**config.mk**
```make
export PLATFORM = ihp-sg13g2
export DESIGN_NAME = inst_fetch
export DESIGN_NICKNAME = d
export VERILOG_FILES = /design/src/rtl/inst_fetch_pkg.sv /design/src/rtl/inst_fetch_fifo.sv /design/src/rtl/inst_fetch.sv
export SDC_FILE = /design/constraint.sdc
export NUM_CORES = 1
export LEC_CHECK = 0
export BUFFER_PORTS_ARGS = -buffer_cell sg13g2_buf_1
export CORE_MARGIN = 25
export CORE_UTILIZATION = 45
export CTS_CLUSTER_DIAMETER = 100
export DETAILED_ROUTE_END_ITERATION = 12
export PLACE_DENSITY = 0.7
export SYNTH_ARGS = -nofsm -noshare
export SYNTH_HDL_FRONTEND = slang
export SYNTH_SLANG_ARGS = --single-unit
```
**constraint.sdc**
```tcl
create_clock -name clk -period 2.8 [get_ports clk]
set_clock_uncertainty 0.15 [all_clocks]
set_input_delay 0 -clock clk [delete_from_list [all_inputs] [get_ports clk]]
set_output_delay 0 -clock clk [all_outputs]
set_load 0.02 [all_outputs]
```
**src/rtl/inst_fetch_pkg.sv**
```systemverilog
// Shared fetch-path macros, FSM encodings and PC helpers for the instruction-fetch slice.
// The macros are defined here so they are in scope for every later file in the compile.
`ifndef INST_FETCH_DEFINES
`define INST_FETCH_DEFINES
`define RomEnable   1'b1
`define RomDisable  1'b0
`define Zero        32'h0000_0000
`define InstAddrBus 31:0
`define InstBus     31:0
`define FetchIdle   1'b0
`define FetchRun    1'b1
`endif

package inst_fetch_pkg;

    localparam logic [0:0] StIdle = `FetchIdle;
    localparam logic [0:0] StRun  = `FetchRun;

    localparam int unsigned QueueDepth = 2;
    localparam int unsigned EntryWidth = 64;

    typedef struct packed {
        logic [`InstAddrBus] pc;
        logic [`InstBus]     inst;
    } fetch_entry_t;

    // Word-align a byte address.
    function automatic logic [31:0] align_pc(input logic [31:0] addr);
        return addr & ~32'h0000_0003;
    endfunction

    // Sequential PC; wraps naturally from 32'hFFFF_FFFC to 0.
    function automatic logic [31:0] incr_pc(input logic [31:0] pc);
        return pc + 32'd4;
    endfunction

endpackage

```
**src/rtl/inst_fetch_fifo.sv**
```systemverilog
// Two-entry {pc, inst} queue with a registered head; flush wins over push.
// The head register keeps its last contents when the queue empties or is flushed.
module inst_fetch_fifo
    import inst_fetch_pkg::*;
(
    input  logic        clk_i,
    input  logic        rst_i,
    input  logic        flush_i,
    input  logic        push_i,
    input  logic [63:0] push_data_i,
    input  logic        pop_i,
    output logic [1:0]  count_o,
    output logic [63:0] head_o
);

    logic [1:0]  count_q, count_d;
    logic [63:0] head_q, head_d;
    logic [63:0] tail_q, tail_d;
    logic        do_push, do_pop;

    // Pushes into a full queue and pops from an empty one are dropped.
    assign do_push = push_i & ((count_q < 2'(QueueDepth)) | (pop_i & (count_q != 2'd0)));
    assign do_pop  = pop_i & (count_q != 2'd0);

    always_comb begin
        count_d = count_q;
        head_d  = head_q;
        tail_d  = tail_q;
        if (flush_i) begin
            count_d = 2'd0;
        end else begin
            unique case (count_q)
                2'd0: begin
                    if (do_push) begin
                        head_d  = push_data_i;
                        count_d = 2'd1;
                    end
                end
                2'd1: begin
                    if (do_push && do_pop) begin
                        head_d = push_data_i;
                    end else if (do_push) begin
                        tail_d  = push_data_i;
                        count_d = 2'd2;
                    end else if (do_pop) begin
                        count_d = 2'd0;
                    end
                end
                2'd2: begin
                    if (do_pop) begin
                        head_d = tail_q;
                        if (do_push) begin
                            tail_d = push_data_i;
                        end else begin
                            count_d = 2'd1;
                        end
                    end
                end
                default: count_d = 2'd0;
            endcase
        end
    end

    always_ff @(posedge clk_i or posedge rst_i) begin
        if (rst_i) begin
            count_q <= 2'd0;
            head_q  <= {`Zero, `Zero};
            tail_q  <= {`Zero, `Zero};
        end else begin
            count_q <= count_d;
            head_q  <= head_d;
            tail_q  <= tail_d;
        end
    end

    assign count_o = count_q;
    assign head_o  = head_q;

endmodule

```
**src/rtl/inst_fetch.sv**
```systemverilog
// Instruction-fetch initiator: owns the PC, reads the single-cycle ROM and feeds decode
// through a two-entry queue. Redirects reload the PC and flush the queue.
module inst_fetch
    import inst_fetch_pkg::*;
#(
    parameter logic [31:0] RESET_PC = 32'h0000_0000
) (
    input  logic                clk,
    input  logic                rst,
    output logic                rom_ce,
    output logic [`InstAddrBus] rom_addr,
    input  logic [`InstBus]     rom_data,
    input  logic                redirect_valid,
    input  logic [`InstAddrBus] redirect_pc,
    output logic                inst_valid,
    output logic [`InstBus]     inst,
    output logic [`InstAddrBus] inst_pc,
    input  logic                inst_ready
);

    logic [0:0]  state_q, state_d;
    logic [31:0] pc_q, pc_d;
    logic        push, pop;
    logic [1:0]  count;
    logic [63:0] head;
    logic [63:0] push_data;

    always_comb begin
        state_d = state_q;
        unique case (state_q)
            StIdle:  state_d = StRun;
            StRun:   state_d = StRun;
            default: state_d = StIdle;
        endcase
    end

    assign pop  = inst_valid & inst_ready;
    // A pop frees a slot in the same cycle, so a full queue still streams at one per cycle.
    assign push = (state_q == StRun) & ~redirect_valid & ((count < 2'd2) | pop);

    always_comb begin
        pc_d = pc_q;
        if (redirect_valid) begin
            pc_d = align_pc(redirect_pc);
        end else if (push) begin
            pc_d = incr_pc(pc_q);
        end
    end

    always_ff @(posedge clk or posedge rst) begin
        if (rst) begin
            state_q <= StIdle;
            pc_q    <= RESET_PC;
        end else begin
            state_q <= state_d;
            pc_q    <= pc_d;
        end
    end

    assign push_data = {pc_q, rom_data};

    inst_fetch_fifo u_fifo (
        .clk_i       (clk),
        .rst_i       (rst),
        .flush_i     (redirect_valid),
        .push_i      (push),
        .push_data_i (push_data),
        .pop_i       (pop),
        .count_o     (count),
        .head_o      (head)
    );

    assign rom_ce     = push ? `RomEnable : `RomDisable;
    assign rom_addr   = pc_q;
    assign inst_valid = (count != 2'd0);
    assign inst_pc    = head[63:32];
    assign inst       = head[31:0];

endmodule

```
==> metrics.txt, run 1 <==
status finished, violations left; failing checks max-fanout violations; Clock Tree Root buf_8; total wire length 29.1 mm; YS warnings 1; final setup margin 792 ps; clk sink count 157; Slew headroom 80.1%; Num CTS Buffers 49; core area 0.0295 sq mm; Metal3 WL 13.3 mm; min Tclk post-route 2010 ps; Max Cap Violations 0; setup tns final 0 ps; Net Switching 0.00138 W; I/O pins 166; Syn Std Cell Area 0.0136 sq mm; crit path DAT 2110 ps; Clock Power Share 34.0%; internal cell power 0.00577 W; Metal4 wire len 549 um; grt ovf 0; # Post-CTS Setup Buffers 0; final non-filler cell total 1,046; routed length on Metal2 15.2 mm; Power Density 408 mW/mm^2; via count 6,077; CP Capture Type flip-flop; post-DP HPWL 21.0 mm; CP Class flip-flop to flip-flop; Area Overhead vs Synth 28.7%; n_diodes 0; register bit total from synthesis 157; Logic pwr share 11.8%; post-route ant nets 0; Via-to-Cell Ratio 5.81; Die Width 224 um; switching part of the total 19.3%; DP Worst Slack 809 ps; drt initial violations 264; Final Slew Violations 0; syn_area_per_cell 18.9 sq um; Post-layout nets 1,113; Worst-path clk slew 30 ps; max frequency 498 MHz; fraction of layout cells with a size suffix above 1 6.02%; CP required 2900 ps; detailed-route DRC error count 0; pin count of the biggest net entering global routing 17; Die Height 224 um; vias in the first global route 6,444; Seq/Total Area, Yosys 56.5%; initial antenna violation count 0; Std-Cell Rows 45; r2r setup slk 790 ps; design area 0.0175 sq mm; sequential share of power 54.2%; peak supply drop 4430 uV; First-pass DRT Iterations 4; post_cts resized 0; Final Wtd Congestion 0.548; die area 0.0502 sq mm; CP max FO 8; Port Buffers 159; RSZ-0062 raised after global routing no; initial core utilization 46.2%; global-route wire length before repair 45.2 mm; GRT Overall Usage 7.71%; Longest Clk Path Bufs 3; pins over their fanout limit 1; Slew @ Worst Pin 498 ps; Hold WC Path Type primary input to flip-flop; # placed instances 913; Placed Area 0.0147 sq mm; Worst-Skew Late Latency 370 ps; synth unique cells 36; H-tree levels 5; leakage 889 nW; Hold Vio Cnt, Final 0; Final period util 71.7%; final setup violating endpoints 0; Tap Count 0; CTS tree built; commonest register cell after synthesis dfrbpq_1; Post-Syn Instances 721; CP Launch Type flip-flop; routed length per placed instance 27.8 um
-- layout make-up --
type | count | area (sq um)
Inverter | 11 | 61.7
Timing Repair Buffer | 334 | 3170
Clock inverter | 3 | 16.3
Clock buffer | 49 | 1500
Fill cell | 1473 | 11900
Sequential cell | 157 | 7690
Tie cell | 5 | 36.3
Multi-Input combinational cell | 487 | 5050
-- worst max-delay path, cell delays in order, from the launching register on --
cell	delay, ps
dfrbpq_1	240
nor2b_1	150
buf_1	190
a21oi_1	100
nor2_1	400
buf_2	270
buf_1	190
mux2_1	200
-- sequential cells by signal, summed over array words and instances, names as in the netlist --
name            flops
u_fifo.head_o      62
u_fifo.tail_q      62
rom_addr           30
u_fifo.count_o      2
state_q             1
-- placed cells by master, fill, tap and decap left out, drive strengths merged, types with 3 or more instances in the layout --
| master | netlist | routed |
|---|---|---|
| inv | 11 | 14 |
| dlygate4sd3 | 0 | 81 |
| nor3 | 9 | 9 |
| nor2 | 77 | 77 |
| buf | 64 | 302 |
| xor2 | 13 | 13 |
| nor2b | 7 | 7 |
| nor4 | 5 | 5 |
| dfrbpq | 157 | 157 |
| nand2 | 38 | 38 |
| tielo | 1 | 4 |
| nand3 | 15 | 15 |
| nand2b | 3 | 3 |
| xnor2 | 8 | 8 |
| nand4 | 8 | 8 |
| mux2 | 65 | 65 |
| o21ai | 30 | 30 |
| and4 | 4 | 4 |
| a21oi | 131 | 131 |
| and2 | 61 | 61 |
| or4 | 4 | 4 |
-- stage by stage --
step                total power, W  hold WS (ps)  utilization [%]
finish                     0.00715          23.2             59.5
floorplan                  0.00439         -50.6                -
detailed placement         0.00466          12.5             49.8
global route               0.00740          8.48             59.5
CTS                        0.00718         0.639             59.4
global placement           0.00464          11.0             49.8
-- power by group through the flow --
stage               clock (W)  combinational, W  sequential (W)
floorplan                   0          0.000428         0.00396
global placement            0          0.000762         0.00388
detailed placement          0          0.000770         0.00389
CTS                   0.00245          0.000853         0.00387
global route          0.00255          0.000935         0.00392
finish                0.00243          0.000847         0.00387
-- final timing paths --
kind / startpoint / to / depth (start not counted)
worst max-delay path: u_fifo.count_o[1] / u_fifo.tail_q[26] / 7
worst min-delay path: redirect_pc[18] / rom_addr[18] / 4
worst max register to register: u_fifo.count_o[1] / u_fifo.tail_q[26] / 7
worst min register to register: u_fifo.head_o[26] / u_fifo.head_o[26] / 2
max in group asynchronous: rst / rom_addr[26] / 6
min in group asynchronous: rst / u_fifo.tail_q[22] / 3
-- cell families after synthesis --
logic type	share of synthesized area [%]
XOR/XNOR	2.24
AND/OR/NAND/NOR	15.2
flip-flops	56.5
other	0.107
multiplexers	8.66
buffers and inverters	6.31
AO/OA/AOI/OAI	11.0
-- synthesized netlist by cell type, types with 4 or more instances --
| library cell | number | area [sq um] |
|---|---|---|
| a21oi_1 | 131 | 1190 |
| and2_1 | 61 | 553 |
| and4_1 | 4 | 58.1 |
| buf_1 | 23 | 167 |
| buf_2 | 18 | 163 |
| buf_4 | 8 | 116 |
| buf_8 | 15 | 354 |
| dfrbpq_1 | 157 | 7690 |
| inv_1 | 11 | 59.9 |
| mux2_1 | 65 | 1180 |
| nand2_1 | 37 | 269 |
| nand3_1 | 15 | 136 |
| nand4_1 | 8 | 87.1 |
| nor2_1 | 76 | 552 |
| nor2b_1 | 6 | 54.4 |
| nor3_1 | 7 | 63.5 |
| nor4_1 | 4 | 43.5 |
| o21ai_1 | 30 | 272 |
| or4_1 | 4 | 58.1 |
| xnor2_1 | 8 | 116 |
| xor2_1 | 13 | 189 |
-- repair_timing --
item	CTS	global route
hold buffers	80	1
endpoints found under the setup margin	0	0
endpoints found under the hold margin	115	1
-- per-layer routing --
metal	GRT usage [%]	part of all wire (%)	up-vias
Metal3	12.5	46	75
Metal2	18.8	52	2775
Metal4	0.129	1.9	0
Metal1	-	-	3227
Metal5	0	0	-
(Power assumes the default switching activity.)
==> inputs of run 2 (changes only) <==
==> constraint.sdc (replaced) <==
create_clock -name clk -period 1.66 [get_ports clk]
set_clock_uncertainty 0.15 [all_clocks]
set_input_delay 0 -clock clk [delete_from_list [all_inputs] [get_ports clk]]
set_output_delay 0 -clock clk [all_outputs]
set_load 0.02 [all_outputs]
==> run 2 against run 1 <==
- cell area grew 0.22%
- worst hold slack worse by 6.1 ps
- die area did not move
- register-to-register slack worse by 670 ps
- maximum frequency is 30% higher
- global-route usage grew 0.32 points
- the flow still finishes with violations (max-fanout violations)
- flip-flop and latch count unchanged
==> metrics.txt, run 2 (synthesized netlist as in run 1, its figures left out) <==
fraction of layout cells with a size suffix above 1 6.81%; core area 0.0295 sq mm; n_diodes 0; Slew @ Worst Pin 247 ps; hold endpoint rom_addr[3]; CP required 1760 ps; Clock Tree Root buf_8; Layout fillers 1,416; post-DP HPWL 21.9 mm; Final Slew Violations 0; Std-Cell Rows 45; reg2reg end u_fifo.head_o[23]; Hold Slack 17.2 ps; max frequency 648 MHz; Hold Vio Cnt, Final 0; WHS Path Cells 4; status finished, violations left; via count 6,214; pins over their fanout limit 1; Worst-Skew Late Latency 370 ps; setup tns final 0 ps; post-route ant nets 0; leakage 896 nW; HP Start redirect_pc[3]; CTS tree built; Worst-path clk slew 30 ps; GRT Overall Usage 8.04%; Post-layout nets 1,124; initial core utilization 46.2%; worst r2r path cells 6; crit path DAT 1640 ps; global-route wire length before repair 47.0 mm; CP Capture Type flip-flop; Max Cap Violations 0; total wire length 30.4 mm; Num CTS Buffers 49; Via-to-Cell Ratio 5.88; grt Metal3 use 12.9%; Hold WC Path Type primary input to flip-flop; vias in the first global route 6,568; pin count of the biggest net entering global routing 17; Die Height 224 um; r2r setup slk 120 ps; most frequent cells in the layout 262 x buf_1, 157 x dfrbpq_1, 131 x a21oi_1; routed length per placed instance 28.7 um; initial antenna violation count 0; clk sink count 157; Longest Clk Path Bufs 3; Die Width 224 um; min Tclk post-route 1540 ps; commonest non-fill, non-tap cell in the layout buf_1; Final period util 93.0%; CP Launch Type flip-flop; Final Wtd Congestion 0.549; peak supply drop 8660 uV; First-pass DRT Iterations 4; grt ovf 0; r2r startpoint u_fifo.count_o[1]; I/O pins 166; Area Overhead vs Synth 29.0%; CP max FO 8; Slew headroom 90.1%; RSZ-0062 raised after global routing no; detailed-route DRC error count 0; global route hottest layer Metal2; Port Buffers 159; drt initial violations 241; grt Metal4 use 0.0429%; CP Class flip-flop to flip-flop; H-tree levels 5; Power Density 688 mW/mm^2; final setup violating endpoints 0; failing checks max-fanout violations; Tap Count 0; die area 0.0502 sq mm; Metal2 GRT Util 19.9%
==> run 2: changes by cell type in the layout (fill, tap and decap cells not counted), moves of 2 or more <==
cell and change:
buf_8 +2, buf_1 +15, dlygate4sd3_1 -12, buf_2 +3, buf_4 +3
==> run 2: final cells by class <==
class / count / area, sq um / area share (%)
Timing Repair Buffer: 345 / 3200 / 18.2
Tie cell: 5 / 36.3 / 0.207
Clock buffer: 49 / 1500 / 8.56
Clock inverter: 3 / 16.3 / 0.0929
Inverter: 11 / 65.3 / 0.372
Multi-Input combinational cell: 487 / 5060 / 28.8
Sequential cell: 157 / 7690 / 43.8
==> run 2: what timing repair did <==
item / CTS / global route
setup buffers: 0 / 3
resized for setup: 0 / 2
hold buffers: 69 / 0
endpoints found under the setup margin: 0 / 31
hold endpoints to repair: 124 / 0
==> run 2: stage by stage <==
stage               power [W]  instance area [sq um]  std cells  worst slack, ps  utilization [%]
floorplan             0.00739                  13600        724              264                -
global placement      0.00784                  14900        933              112             50.5
detailed placement    0.00789                  14900        933             61.8             50.5
CTS                    0.0121                  17500       1054             44.6             59.5
global route           0.0125                  17600       1057             7.17             59.6
finish                 0.0121                  17600       1057              117             59.6
==> run 2: per-layer routing <==
metal / vias to the layer above / routed length (um) / part of all wire (%)
Metal1: 3255 / - / -
Metal2: 2870 / 16400 / 54
Metal4: 2 / 415 / 1.4
Metal5: - / 8 / 0.026
Metal3: 87 / 13500 / 45
==> run 2: worst max-delay path: stages, from the launching register on <==
cell and delay, ps:
dfrbpq_1 240, nor2b_2 180, o21ai_1 90, a21oi_1 140, buf_8 130, dlygate4sd3_1 420, a21oi_1 70
==> run 2: how the worst max path moves through the flow <==
stage / from / end / slack (ps) / cells past startpoint
6_report: u_fifo.count_o[1] / u_fifo.head_o[23] / 120 / 6
5_1_grt: rom_addr[8] / rom_addr[18] / 7 / 6
4_1_cts: u_fifo.count_o[1] / u_fifo.head_o[23] / 40 / 6
3_5_place_dp: u_fifo.count_o[1] / u_fifo.tail_q[53] / 60 / 6
3_3_place_gp: u_fifo.count_o[1] / u_fifo.tail_q[53] / 110 / 6
2_1_floorplan: rom_addr[4] / rom_addr[31] / 260 / 8
==> run 2: power by group <==
part,switching (W),internal (W)
logic,0.000792,0.000672
clock network,0.00127,0.00286
registers,0.000314,0.00619
==> inputs of run 3 (changes only) <==
--- a/config.mk
+++ b/config.mk
@@ -10,7 +10,7 @@
 export CORE_UTILIZATION = 45
 export CTS_CLUSTER_DIAMETER = 100
 export DETAILED_ROUTE_END_ITERATION = 12
-export PLACE_DENSITY = 0.7
+export PLACE_DENSITY = 0.69
 export SYNTH_ARGS = -nofsm -noshare
 export SYNTH_HDL_FRONTEND = slang
 export SYNTH_SLANG_ARGS = --single-unit
==> constraint.sdc (replaced) <==
create_clock -name clk -period 2 [get_ports clk]
set_clock_uncertainty 0.15 [all_clocks]
set_input_delay 0 -clock clk [delete_from_list [all_inputs] [get_ports clk]]
set_output_delay 0 -clock clk [all_outputs]
set_load 0.02 [all_outputs]
==> run 3 against run 2 <==
- the run still ends with max-fanout violations unresolved
- sequential power down 17%
- global-route usage down 0.24 points
- register-to-register slack improved by 40 ps
- count of clock-buffer cells in the layout unchanged
- worst setup slack improved by 40 ps
- critical path type unchanged
- largest cell class unchanged
- highest routed layer is now Metal4
==> metrics.txt, run 3 (synthesized netlist as in run 1, its figures left out) <==
CP Class flip-flop to flip-flop; First-pass DRT Iterations 4; Area Overhead vs Synth 29.2%; final setup violating endpoints 0; Final period util 92.2%; status finished, violations left; detailed-route DRC error count 0; CP endpoint u_fifo.head_o[20]; CP Launch Type flip-flop; min Tclk post-route 1840 ps; Clock Tree Root buf_8; via count 6,095; CTS tree built; total wire length 29.4 mm; routed length per placed instance 28.0 um; peak supply drop 9550 uV; post-DP HPWL 21.8 mm; Hold WC Path Type primary input to flip-flop; crit path DAT 1940 ps; # Post-CTS Setup Buffers 0; failing checks max-fanout violations; Longest Clk Path Bufs 3; leakage 887 nW; pins over their fanout limit 1; Num CTS Buffers 49; Die Height 224 um; setup tns final 0 ps; Port Buffers 159; Hold Slack 27.8 ps; critical path launch point u_fifo.count_o[1]; most frequent cells in the layout 243 x buf_1, 157 x dfrbpq_1, 131 x a21oi_1; worst r2r path cells 9; Final Wtd Congestion 0.538; I/O pins 166; Worst-Skew Late Latency 380 ps; Worst-path clk slew 30 ps; Slew headroom 84.7%; Die Width 224 um; H-tree levels 5; core area 0.0295 sq mm; drt initial violations 318; r2r setup slk 160 ps; commonest non-fill, non-tap cell in the layout buf_1; n_diodes 0; die area 0.0502 sq mm; CP required 2100 ps; Hold Vio Cnt, Final 0; Slew @ Worst Pin 384 ps; CP max FO 7; CP Capture Type flip-flop; global-route wire length before repair 45.4 mm; GRT Overall Usage 7.79%; initial antenna violation count 0; post-route ant nets 0; reg2reg end u_fifo.head_o[20]; Tap Count 0; vias in the first global route 6,523; pin count of the biggest net entering global routing 17; max frequency 543 MHz; initial core utilization 46.2%; r2r startpoint u_fifo.count_o[1]; Via-to-Cell Ratio 5.81; clk sink count 157; fraction of layout cells with a size suffix above 1 6.77%; RSZ-0062 raised after global routing no; Max Cap Violations 0; Power Density 570 mW/mm^2; Std-Cell Rows 45; grt ovf 0; Final Slew Violations 0; Post-layout nets 1,116
run 3: cell type report:
type	count	area, sq um
multi-input cells	487	5060
fillers	1464	11900
inverters	11	61.7
clock inverters	3	16.3
clock buffers	49	1500
tie cells	5	36.3
flip-flops and latches	157	7690
repair buffers	337	3220
run 3: repair_timing:
| action | 4_1_cts | 5_1_grt |
|---|---|---|
| setup endpoints to repair | 0 | 17 |
| hold endpoints to repair | 116 | 0 |
| resized for setup | 0 | 2 |
| hold buffers | 81 | 0 |
run 3: where the power goes:
group	internal, W	switching (W)
registers	0.00514	0.000276
logic	0.000566	0.000628
clock network	0.00237	0.00104
total	0.00808	0.00194
run 3: how the worst min path moves through the flow:
| stage | from | end | slack (ps) | cells after the start |
|---|---|---|---|---|
| floorplan | redirect_pc[5] | rom_addr[5] | -50 | 2 |
| global placement | redirect_pc[13] | rom_addr[13] | 10 | 3 |
| detailed placement | redirect_pc[3] | rom_addr[3] | 10 | 3 |
| CTS | redirect_pc[11] | rom_addr[11] | 5 | 4 |
| global route | redirect_pc[25] | rom_addr[25] | 0.7 | 4 |
| finish | redirect_pc[11] | rom_addr[11] | 30 | 4 |
run 3: layer usage:
metal	wire [um]	track usage, %	up-vias
Metal4	632	0.163	0
Metal2	15400	18.9	2752
Metal3	13300	12.7	96
Metal5	0	0	-
Metal1	-	-	3247
run 3: stage by stage:
step | setup WS [ps] | util [%] | total power, W | instance area [sq um] | cells
2_1_floorplan | 279 | - | 0.00614 | 13600 | 724
3_3_place_gp | 353 | 50.0 | 0.00650 | 14700 | 916
3_5_place_dp | 310 | 50.0 | 0.00654 | 14700 | 916
4_1_cts | 69.5 | 59.7 | 0.0101 | 17600 | 1049
5_1_grt | 16.9 | 59.7 | 0.0104 | 17600 | 1049
6_report | 157 | 59.7 | 0.0100 | 17600 | 1049
run 3: critical path, cell delays in order (launching register included):
cell and delay, ps:
dfrbpq_1 240, nor2b_2 190, o21ai_1 100, a21oi_1 100, dlygate4sd3_1 390, buf_2 130, buf_1 150, buf_1 150
nor2_1 70, a21oi_1 60
